## config.mk

```make
export PLATFORM = ihp-sg13g2
export DESIGN_NAME = audio_viz_feeder_flat
export DESIGN_NICKNAME = d
export VERILOG_FILES = /design/src/rtl/audio_viz_feeder_if.sv /design/src/rtl/audio_viz_feeder.sv /design/src/flat_wrapper.sv
export SDC_FILE = /design/constraint.sdc
export NUM_CORES = 1
export LEC_CHECK = 0
export BUFFER_PORTS_ARGS = -buffer_cell sg13g2_buf_2
export CAP_MARGIN = 10
export CORE_ASPECT_RATIO = 0.9
export CORE_MARGIN = 25
export CORE_UTILIZATION = 61
export CTS_CLUSTER_DIAMETER = 40
export DETAILED_ROUTE_END_ITERATION = 10
export PLACE_DENSITY_LB_ADDON = 0.05
export RECOVER_POWER = 25
export SETUP_SLACK_MARGIN = 0.02
export SLEW_MARGIN = 20
export SYNTH_ARGS = -nofsm -noshare
export SYNTH_HDL_FRONTEND = slang
export SYNTH_SLANG_ARGS = --single-unit
```

## constraint.sdc

```tcl
create_clock -name clk -period 3.8 [get_ports clk]
set_input_delay 0.38 -clock clk [delete_from_list [all_inputs] [get_ports clk]]
set_output_delay 0.38 -clock clk [all_outputs]
set_load 0.005 [all_outputs]
```

## src/rtl/audio_viz_feeder_if.sv

```systemverilog
// Sample stream from the audio FIFO into the feeder.
// Valid/ready handshake carrying 8-bit unsigned samples centred on 128.
interface audio_viz_feeder_if;
    logic       s_valid;
    logic [7:0] s_data;
    logic       s_ready;

    modport master (output s_valid, output s_data, input s_ready);
    modport slave  (input s_valid, input s_data, output s_ready);
endinterface

```

## src/rtl/audio_viz_feeder.sv

```systemverilog
// Paces samples from the audio FIFO into the audio_viz datapath and turns its
// thermometer output into a peak-hold/decay level with a clip interrupt.
module audio_viz_feeder #(
    parameter int DIV_W      = 16,
    parameter int HOLD_TICKS = 4800,
    parameter int UNDERRUN_W = 16
) (
    input  logic                  clk,
    input  logic                  rst,
    input  logic                  enable,
    input  logic [DIV_W-1:0]      divisor,
    audio_viz_feeder_if.slave     s,
    output logic [7:0]            audio_out,
    input  logic [7:0]            viz_in,
    output logic [7:0]            peak_out,
    output logic                  irq_clip,
    output logic [UNDERRUN_W-1:0] underrun_cnt,
    output logic                  busy
);

    localparam int                HOLD_W    = (HOLD_TICKS > 1) ? $clog2(HOLD_TICKS) : 1;
    localparam logic [HOLD_W-1:0] HOLD_LOAD = HOLD_W'(HOLD_TICKS - 1);
    localparam logic [7:0]        SILENCE   = 8'd128;

    typedef enum logic [1:0] {
        IDLE,
        PRIME,
        RUN
    } state_t;

    state_t            state;
    logic [DIV_W-1:0]  tick_cnt;
    logic [HOLD_W-1:0] hold_cnt;
    logic              peak_msb_q;
    logic              tick;
    logic [7:0]        peak_new_bars;

    assign tick          = (state == RUN) && (tick_cnt == '0);
    // NOTE: s_ready is decoded from registered state so the FIFO sees it in the tick cycle itself.
    assign s.s_ready     = tick;
    assign busy          = (state != IDLE);
    assign peak_new_bars = viz_in & ~peak_out;

    // NOTE: every register here uses <=; a later assignment in the same edge overrides an earlier one.
    always_ff @(posedge clk or negedge rst) begin
        if (!rst) begin
            state        <= IDLE;
            tick_cnt     <= '0;
            hold_cnt     <= '0;
            audio_out    <= SILENCE;
            peak_out     <= '0;
            peak_msb_q   <= 1'b0;
            irq_clip     <= 1'b0;
            underrun_cnt <= '0;
        end else begin
            peak_msb_q <= peak_out[7];
            irq_clip   <= peak_out[7] & ~peak_msb_q;

            // A tick is honoured even when enable drops in the same cycle.
            if (tick) begin
                if (s.s_valid) begin
                    audio_out <= s.s_data;
                end else begin
                    audio_out <= SILENCE;
                    if (underrun_cnt != '1) begin
                        underrun_cnt <= underrun_cnt + 1'b1;
                    end
                end

                if (peak_new_bars != 8'h00) begin
                    peak_out <= peak_out | viz_in;
                    hold_cnt <= HOLD_LOAD;
                end else if (hold_cnt == '0) begin
                    if (peak_out != 8'h00) begin
                        peak_out <= peak_out >> 1;
                        hold_cnt <= HOLD_LOAD;
                    end
                end else begin
                    hold_cnt <= hold_cnt - 1'b1;
                end
            end

            if (!enable) begin
                state <= IDLE;
                if (!tick) begin
                    audio_out <= SILENCE;
                end
            end else begin
                case (state)
                    IDLE: begin
                        state        <= PRIME;
                        audio_out    <= SILENCE;
                        peak_out     <= '0;
                        underrun_cnt <= '0;
                        hold_cnt     <= '0;
                        tick_cnt     <= '0;
                    end
                    PRIME: begin
                        if (s.s_valid) begin
                            state    <= RUN;
                            tick_cnt <= '0;
                        end
                    end
                    RUN: begin
                        // The divisor is only looked at on reload, so a change waits for the period to end.
                        tick_cnt <= tick ? divisor : tick_cnt - 1'b1;
                    end
                    default: state <= IDLE;
                endcase
            end
        end
    end

endmodule

```

## src/flat_wrapper.sv

```systemverilog
// flat-port wrapper written by rule: the top's interface ports become plain ports
module audio_viz_feeder_flat 
#(
    parameter int DIV_W      = 16,
    parameter int HOLD_TICKS = 4800,
    parameter int UNDERRUN_W = 16
)
  (clk, rst, enable, divisor, audio_out, viz_in, peak_out, irq_clip, underrun_cnt, busy, s_s_valid, s_s_data, s_s_ready);
  audio_viz_feeder_if s_i ();
  input  logic clk;
  input  logic rst;
  input  logic enable;
  input  logic [DIV_W-1:0] divisor;
  output logic [7:0] audio_out;
  input  logic [7:0] viz_in;
  output logic [7:0] peak_out;
  output logic irq_clip;
  output logic [UNDERRUN_W-1:0] underrun_cnt;
  output logic busy;
  input wire logic [$bits(s_i.s_valid)-1:0] s_s_valid;
  input wire logic [$bits(s_i.s_data)-1:0] s_s_data;
  output wire logic [$bits(s_i.s_ready)-1:0] s_s_ready;
  assign s_i.s_valid = s_s_valid;
  assign s_i.s_data = s_s_data;
  assign s_s_ready = s_i.s_ready;
  audio_viz_feeder #(.DIV_W(DIV_W), .HOLD_TICKS(HOLD_TICKS), .UNDERRUN_W(UNDERRUN_W)) u_core (.clk(clk), .rst(rst), .enable(enable), .divisor(divisor), .s(s_i), .audio_out(audio_out), .viz_in(viz_in), .peak_out(peak_out), .irq_clip(irq_clip), .underrun_cnt(underrun_cnt), .busy(busy));
endmodule
```

Yosys cells after proc, flatten, opt, wreduce, memory -nomap -nowiden
Cells that the tools add are included.

Bits in registers: 65. Word-level logic and storage cells: 60.

$add $sub $neg: 3. Equality and inequality tests: 6. Multiplexer cells: 28. Bitwise operators: 5. Reductions and logical operators: 10.

Operator list (number): $mux 16 (7); $mux 8 (11); $mux 13 (6); $pmux 16 s3 (1); $add 16x1->16 const B (1); $logic_not 16->1 (1); $ne 16x16->1 const B (1); $reduce_bool 8->1 (2); $sub 16x1->16 const B (1); $logic_not 13->1 (1); $sub 13x1->13 const B (1); $and 8x8->8 (1); $not 8->8 (1); $or 8x8->8 (1); $pmux 2 s3 (1); $mux 2 (2); $ne 2x2->1 const B (2); $ne 3x3->1 const B (1); $reduce_and 3->1 (1); $reduce_bool 3->1 (1); $eq 2x1->1 const B (1); $eq 2x2->1 const B (1); $logic_not 2->1 (1); $reduce_and 2->1 (1); other kinds (4) (4).

Depth between registers and ports, before layout
Gate-level depths: netlist of the first run.

Depth after elaboration: 7. Gate-level depth with buffers: 9.

Worst setup path after synthesis of the first run
Ideal clock, no wire load.

Path type: reg-to-output. Start: register u_core.tick_cnt[7]. End: output s_s_ready. Data arrival time: 1060 ps. Slack: 2360 ps. Cell stages (with the launch flop): 8. Buffers on the path: 3. Cell sequence: dfrbpq_1 > or4_1 > buf_2 > nor4_2 > nand3_1 > buf_2 > inv_4 > buf_2.

Cells in the longest elaborated chain, start to end: 2.

Ends and longest elaborated chain: from (decl) (RTL line audio_viz_feeder.sv:32) `logic [DIV_W-1:0] tick_cnt;`; from (signal assigned) (RTL line audio_viz_feeder.sv:106) `tick_cnt <= tick ? divisor : tick_cnt - 1'b1;`; $logic_not 16->1 (RTL line audio_viz_feeder.sv:38) `assign tick = (state == RUN) && (tick_cnt == '0);`; $logic_and 1x1->1 (RTL line audio_viz_feeder.sv:38); to (decl) (RTL line flat_wrapper.sv:22) `output wire logic [$bits(s_i.s_ready)-1:0] s_s_ready;`.

Every way passes these cells.

Worst setup path in the final report of the first run
Start: register u_core.tick_cnt[12]. End: output s_s_ready.

Same word-level chain as after synthesis.

==> results.md, run 1 <==
Run status:
- The run finished, with violations left.
- The checks that failed: max-fanout violations.

Worst setup path:
- The signal on the critical path passes through or2_1, nor4_1, nand3_1, inv_4, buf_1, buf_2.
- The number of cells on the worst reg-to-reg path is 8.
- The dominant delay contributor by cell family on the critical path is simple AND/OR/NAND/NOR gates.
- The critical path contains buffers and inverters numbering 3 combined.
- The required time of the critical path is 3.42 ns.
- The launching element type of the critical path is a flip-flop.
- In this run the worst setup path begins at u_core.tick_cnt[12]$_DFFE_PN0P_.
- The kind of end point of the critical path is a primary output.
- The most critical setup path has its endpoint at s_s_ready.
- The instance count on the critical path is 6.
- The critical path data arrival time is 1.89 ns.
- The endpoint identified for the worst register-to-register timing path is u_core.peak_out[4]$_DFF_PN0_.
- The worst-case register-to-register setup slack is 1.61 ns.
- The critical path is of the reg2out type.
- The maximum fanout along the worst path is 8.
- The startpoint identified for the worst register-to-register timing path is u_core.tick_cnt[12]$_DFFE_PN0P_.
- The largest single stage delay on the critical path is 0.51 ns.
- The critical path's slowest cell is sg13g2_nor4_1.

Layout:
- The fraction of final layout cells sized beyond drive strength 1 is 16.79%.
- The area added between synthesis and finish is 15.49%.
- The count of cells in the finished layout, fillers not included, comes to 548.
- Leaving out fill and tap cells, the most frequent cell in the layout is sg13g2_buf_2.
- The number of antenna diodes is 0.
- The utilization of the core after routing is 72.26%.
- For this run, the post-layout net count is 571.
- The top cell types in the final layout, fill and taps aside, are 68 x sg13g2_buf_2, 65 x sg13g2_dfrbpq_1, 49 x sg13g2_o21ai_1.

Die:
- The initial utilization of the core area, before any placement, comes to 62.57%.
- The row count is 26.
- The number of well taps is 0.
- From left edge to right edge, the die measures 161.4 µm.
- The full die area is 24270 µm².
- The overall die height is 150.3 µm.
- The I/O pin total is 71.
- The placeable core region is 10900 µm².

Hold path:
- The class of the worst hold path is in2reg.

Synthesis:
- The average instance area after synthesis is 15.22 µm².
- The synthesized instance count is 448.
- The cell area that synthesis handed to floorplanning was 6819 µm².
- The number of nets in the synthesized netlist is 484.
- Sequential cells were found to cover 46.70% of the synthesized design area.
- The synthesized design contains 65 register bits.
- The most used flip-flop cell after synthesis is sg13g2_dfrbpq_1.
- After synthesis, the netlist uses 33 different library cells.
- For this run, the number of Yosys warnings is 1.

Clock network:
- The post-CTS resize count is 0.
- The number of clock buffers added by TritonCTS is 17.
- The clock tree from TritonCTS is built.
- The clock transition time at the flip-flop clock pins of the worst setup and hold paths is 0.03 ns.
- The number of H-tree levels is 4.
- The hold-fix buffer count after cts is 0.
- At the later pin of the worst-skew pair, clock insertion delay measures 0.33 ns.
- The largest buffer count on any clock path is 2.
- CTS saw 65 sinks.
- The post-CTS setup repair buffer count is 0.
- The tree is rooted in a sg13g2_buf_4.

Routing:
- Using the TritonRoute via totals, the vias-per-cell ratio works out to 6.692.
- The violation count after the first detailed-route iteration is 347.
- The number of iterations in the first detailed-routing pass is 4.
- The number of remaining DRC errors is 0.
- Dividing the detail-routed wire length by the instance count gives 26.92 µm.
- The number of vias in the routed layout is 3667.
- The remaining number of nets flagged by the antenna check after routing is 0.
- Wires add up to 14750 µm.

Timing:
- Setup repair after global routing left no endpoint under its margin.
- After layout, the worst path uses 59.73% of the clock period.
- On the final layout, the worst clock skew is 0.004262 ns.
- Hold is met by 0.2109 ns.
- The final-layout setup total negative slack is 0 ns.
- The clock period could shrink to 2.270 ns.
- The total count of max-transition violations in the final report came to 0.
- The max-fanout violation count was 1.
- Derived from the worst setup path, the maximum achievable clock frequency is 440.6 MHz.
- The hold violation total from the final report came to 0.
- The worst pin sits at a relative slew slack of 73.85%.
- The pin slew with the least headroom to its limit is 0.6557 ns.
- The number of failing setup endpoints in the final timing report is 0.

Placement:
- After legalization and detailed placement, the total HPWL measured 11380 µm.
- The final estimated routing congestion in global placement is 0.5257.
- The number of buffers inserted by port buffering is 70.
- The number of placed instances, taps included, is 516.

Global route:
- The global-route wire length before repair is 23390 µm.
- Global routing used 8.490% of the available tracks.
- The number of antenna violations at the first check in global routing was 0.
- The via count of the first global-routing pass is 3593.
- Global routing finished with a remaining overflow of 0.
- The maximum number of pins on one net before global-route repair is 17.

Power and ir drop:
- The cell area power density is 291.2 nW/µm².
- The completed layout was analyzed and its total power is 2293 µW.
- The leakage power summed over all cells is 0.2361 µW.
- Across the VDD grid, the largest voltage drop is 0.003641 V.

Run:
- The number of max-cap violations is 0.
==> Yosys cell counts (9+ instances only) <==
cell	count	area share, %
sg13g2_dfrbpq_1	65	47
sg13g2_o21ai_1	49	6.5
sg13g2_nand3_1	33	4.4
sg13g2_inv_1	32	2.6
sg13g2_nand2_1	25	2.7
sg13g2_nor2_1	24	2.6
sg13g2_nor3_1	24	3.2
sg13g2_a221oi_1	22	4.7
sg13g2_buf_1	22	2.3
sg13g2_a21oi_1	21	2.8
sg13g2_nand4_1	20	3.2
sg13g2_a21o_1	15	2.8
sg13g2_nand2b_1	14	1.9
sg13g2_and2_1	12	1.6
sg13g2_buf_2	11	1.5
sg13g2_or4_1	10	2.1
sg13g2_nor4_1	9	1.4
==> state kept, by name (all words and copies together), names as in the netlist <==
| register | flops |
|---|---|
| u_core.peak_msb_q | 1 |
| u_core.hold_cnt | 13 |
| u_core.irq_clip | 1 |
| u_core.tick_cnt | 16 |
| u_core.state | 2 |
| u_core.peak_out | 8 |
| u_core.underrun_cnt | 16 |
| u_core.audio_out | 8 |
==> cells by family after synthesis <==
kind of cell / synth area share (%)
mux: 0.2661
simple gates: 28.29
buf+inv: 6.945
xor+xnor: 0.8515
flops: 46.70
compound gates: 16.95
==> cell type report <==
class,count,area (µm²)
Multi-Input combinational cell,315,3161
Timing Repair Buffer,103,870.9
Clock inverter,15,81.65
Clock buffer,17,391.9
Inverter,33,185.1
Fill cell,505,3023
Sequential cell,65,3184
==> worst register-to-register path: stages (launching register included) <==
cell and delay [ns]:
sg13g2_dfrbpq_1 0.20, sg13g2_or2_1 0.13, sg13g2_nor4_1 0.51, sg13g2_nand3_1 0.32, sg13g2_buf_1 0.19, sg13g2_buf_1 0.18
sg13g2_buf_1 0.19, sg13g2_nor2_2 0.20, sg13g2_a221oi_1 0.13
==> through the flow <==
stage	setup slack [ns]	area [µm²]
after CTS	1.534	7878
after global routing	1.358	7875
after global placement	1.775	7405
after detailed placement	1.666	7405
final	1.530	7875
after floorplan	2.360	6819
==> power by group <==
| group | internal (µW) | switching, µW | total [µW] |
|---|---|---|---|
| clock | 329 | 203 | 532 |
| combinational | 226 | 404 | 630 |
| sequential | 1070 | 63.8 | 1130 |
| total | 1620 | 671 | 2290 |
==> worst min path at each step <==
stage	start	endpoint	depth (start not counted)
5_1_grt	s_s_data[5]	u_core.audio_out[5]$_DFF_PN0_	3
3_3_place_gp	u_core.peak_msb_q$_DFF_PN0_	u_core.irq_clip$_DFF_PN0_	1
2_1_floorplan	u_core.peak_msb_q$_DFF_PN0_	u_core.irq_clip$_DFF_PN0_	1
6_report	s_s_data[5]	u_core.audio_out[5]$_DFF_PN0_	3
3_5_place_dp	u_core.peak_msb_q$_DFF_PN0_	u_core.irq_clip$_DFF_PN0_	1
4_1_cts	s_s_data[5]	u_core.audio_out[5]$_DFF_PN0_	3
==> per-layer routing <==
layer   track usage, %  routed length [µm]  up-vias  part of all wire [%]
Metal5               0                   1        -                0.0068
Metal4          0.1534                 654        2                   4.4
Metal3           12.21                6027      146                    41
Metal2           23.03                8071     1667                    55
Metal1               -                   -     1852                     -
(Power assumes the default switching activity.)
==> inputs of run 2 (changes only) <==
- CORE_UTILIZATION: 61 -> 51
- clock period: 3.8 -> 1.8 ns (I/O delays scaled with it)
==> results.md, run 2 (synthesis gave the netlist of run 1 again) <==
Die:
- The initial cell density of the core is 53.05% (-9.5 points).
- The width of the chip came to 171.9 µm (+6.5%).
- The I/O pin total is 71 (unchanged).
- The placeable core region is 12850 µm² (+18%).
- The overall die height is 159.7 µm (+6.3%).
- The number of well taps came to 0 (unchanged).
- The full die area came to 27450 µm² (+13%).
- The row count is 28 (+7.7%).

Worst setup path:
- The start of the worst register-to-register path is u_core.tick_cnt[1]$_DFFE_PN0P_.
- The required time of the critical path came to 1.62 ns (-1.80 ns).
- The worst setup path is of the reg2out kind.
- STA classifies the critical path endpoint as a primary output.
- The critical path's slowest cell is sg13g2_or4_1.
- The combined buffer and inverter count along the critical path is 3 (unchanged).
- The delay of the slowest cell on the worst path is 0.30 ns (-0.21 ns).
- The cell that appears most often on the critical path is sg13g2_buf_2.
- The start point of the critical path is u_core.tick_cnt[1]$_DFFE_PN0P_.
- The critical path goes through or4_1, nor4_2, nand3_1, inv_4, buf_2, buf_2.
- The critical path data arrival time came to 1.49 ns (-0.40 ns).
- The dominant delay contributor by cell family on the critical path is simple AND/OR/NAND/NOR gates.
- The launching element type of the critical path is a flip-flop.
- The maximum fanout along the worst path is 8 (unchanged).

Power and ir drop:
- The part of the power in combinational logic is 28.1% (+0.6 points).
- The share of total power consumed by net switching is 29.14% (-0.11 points).
- The internal power consumption is 3466 µW (+110%).
- The register share of total power is 48.8% (-0.5 points).
- The leakage power summed over all cells was 0.3419 µW (+45%).
- The part of the power in the clock network came to 23.1% (about the same).
- The total net switching power was 1425 µW (+110%).
- The largest voltage drop on the vdd net came to 0.008180 V (+120%).
- The cell area power density is 607.5 nW/µm² (+110%).

Layout:
- The number of antenna diodes is 0 (unchanged).
- In the final layout, the registers with the most flip-flops are u_core.tick_cnt: 16 flops, u_core.underrun_cnt: 16 flops, u_core.hold_cnt: 13 flops.
- The fraction of final layout cells sized beyond drive strength 1 is 16.93% (+0.14 points).
- The utilization of the core after routing is 62.65% (-9.6 points).
- In the layout the commonest cells are 71 x sg13g2_buf_2, 65 x sg13g2_dfrbpq_1, 49 x sg13g2_o21ai_1.
- The final instance area is 8052 µm² (+2.3%).
- The number of nets in the layout was 590 (+3.3%).
- The most common library cell in the layout ignoring fill and taps is sg13g2_buf_2.
- The count of filler cells inserted in the layout is 688 (+36%).
- The area added between synthesis and finish is 18.09%.

Placement:
- The detailed placement HPWL is 11580 µm (+1.7%).
- The number of buffers inserted by port buffering is 70 (unchanged).
- The final estimated routing congestion in global placement is 0.4902 (-6.8%).
- The area after detailed placement came to 7479 µm² (+1.0%).

Timing:
- The clock tree skew after final layout is 0.006343 ns (+0.002081 ns).
- The hold violation total from the final report was 0 (unchanged).
- The max-fanout violation count was 1 (unchanged).
- Timing would allow up to 599.8 MHz.
- The routed design could run at a clock period as short as 1.667 ns.
- The final-layout setup total negative slack is 0 ns (unchanged).
- The pin slew with the least headroom to its limit is 0.3514 ns (-0.3044 ns).
- The portion of the clock cycle consumed by the worst path in the final layout is 92.63%.
- The worst-case headroom to the max-slew limit came to 85.99% (+12 points).
- The total count of max-transition violations in the final report is 0 (unchanged).
- Setup repair after global routing left no endpoint under its margin.
- The number of failing setup endpoints in the final timing report came to 0 (unchanged).

Global route:
- The maximum number of pins on one net before global-route repair is 17 (unchanged).
- The via count of the first global-routing pass is 3691 (+2.7%).
- The residual overflow from global routing is 0 (unchanged).
- The global-route wire length before repair is 23490 µm (+0.43%).
- The overall fraction of global-route tracks in use is 7.388% (-1.1 points).
- The number of antenna violations at the first check in global routing is 0 (unchanged).

Clock network:
- The clock transition time at the flip-flop clock pins of the worst setup and hold paths is 0.03 ns (about the same).
- The clock sink count is 65 (unchanged).
- The clock tree from TritonCTS is built.
- The number of H-tree levels is 4 (unchanged).
- The clock root buffer master is sg13g2_buf_4.
- The clock network latency to the later pin of the worst-skew pair is 0.33 ns (about the same).
- The largest buffer count on any clock path is 2 (unchanged).
- The total CTS buffers is 17 (unchanged).

Routing:
- The wire length per cell after detailed routing is 26.12 µm (-3.0%).
- The average vias per placed instance is 6.388 (-4.5%).
- The Metal2 routed wirelength after detailed routing is 7562 µm (-6.3%).
- The number of vias in the routed layout is 3622 (-1.2%).
- The number of iterations in the first detailed-routing pass is 4 (unchanged).
- The violation count after the first detailed-route iteration is 224 (-35%).
- The final routed wirelength across all metal layers is 14810 µm (+0.39%).
- The routed length on Metal4 is 375 µm (-43%).
- The remaining number of nets flagged by the antenna check after routing is 0 (unchanged).
- The number of remaining DRC errors is 0 (unchanged).
- The total length of routed Metal3 wires came to 6872 µm (+14%).

Run status:
- The run finished, with violations left.
- The checks that failed: max-fanout violations.

Hold path:
- The class of the worst hold path is in2reg.
- The startpoint identified for the worst hold timing path is s_s_data[2].

Run:
- The number of max-cap violations is 0 (unchanged).
==> run 2: through the flow <==
step / cells / setup slack (ns) / hold slack (ns) / power [µW]
floorplan: 448 / 0.4398 / 0.2144 / 3368
global placement: 525 / 0.2903 / 0.2321 / 3706
detailed placement: 525 / 0.2343 / 0.2306 / 3724
CTS: 559 / 0.08143 / 0.0005738 / 4870
global route: 567 / 0.02092 / 0.001013 / 5159
finish: 567 / 0.1327 / 0.01800 / 4892
==> run 2: layer usage <==
metal / up-vias / part of all wire (%) / track usage [%]
Metal4: 0 / 2.5 / 0
Metal2: 1662 / 51 / 17.50
Metal1: 1889 / - / -
Metal3: 71 / 46 / 12.50
Metal5: - / 0 / 0
==> run 2: repair_timing <==
item,CTS,global route
setup buffers,1,6
pin swaps,1,2
resized for setup,1,0
hold buffers,1,2
setup endpoints to repair,1,1
endpoints found under the hold margin,1,2
==> run 2: final timing paths <==
| kind | cells past startpoint | slack [ns] | endpoint |
|---|---|---|---|
| worst max-delay path | 6 | 0.13 | s_s_ready |
| worst min-delay path | 3 | 0.02 | u_core.audio_out[2]$_DFF_PN0_ |
| worst max register to register | 9 | 0.19 | u_core.peak_out[5]$_DFF_PN0_ |
| worst min register to register | 1 | 0.24 | u_core.irq_clip$_DFF_PN0_ |
| max in group asynchronous | 3 | 1.09 | u_core.tick_cnt[6]$_DFFE_PN0P_ |
| min in group asynchronous | 1 | 0.14 | u_core.underrun_cnt[13]$_DFF_PN0_ |
==> run 2: tightest hold or removal path: stages <==
cell and delay (ns):
sg13g2_buf_2 0.06, sg13g2_nand3_1 0.04, sg13g2_nand2_1 0.04
==> run 2: power by group through the flow <==
stage	clock, µW	sequential [µW]	combinational [µW]
2_1_floorplan	0	2370	1000
3_5_place_dp	0	2400	1320
3_3_place_gp	0	2400	1300
6_report	1130	2390	1370
4_1_cts	1160	2380	1330
5_1_grt	1220	2410	1530
==> run 2: final cells by class <==
class | count | area [µm²] | share of cell area, %
clock buffers | 17 | 391.9 | 4.867
clock inverters | 15 | 81.65 | 1.014
inverters | 33 | 185.1 | 2.298
multi-input cells | 315 | 3161 | 39.25
flip-flops and latches | 65 | 3184 | 39.54
repair buffers | 122 | 1049 | 13.02
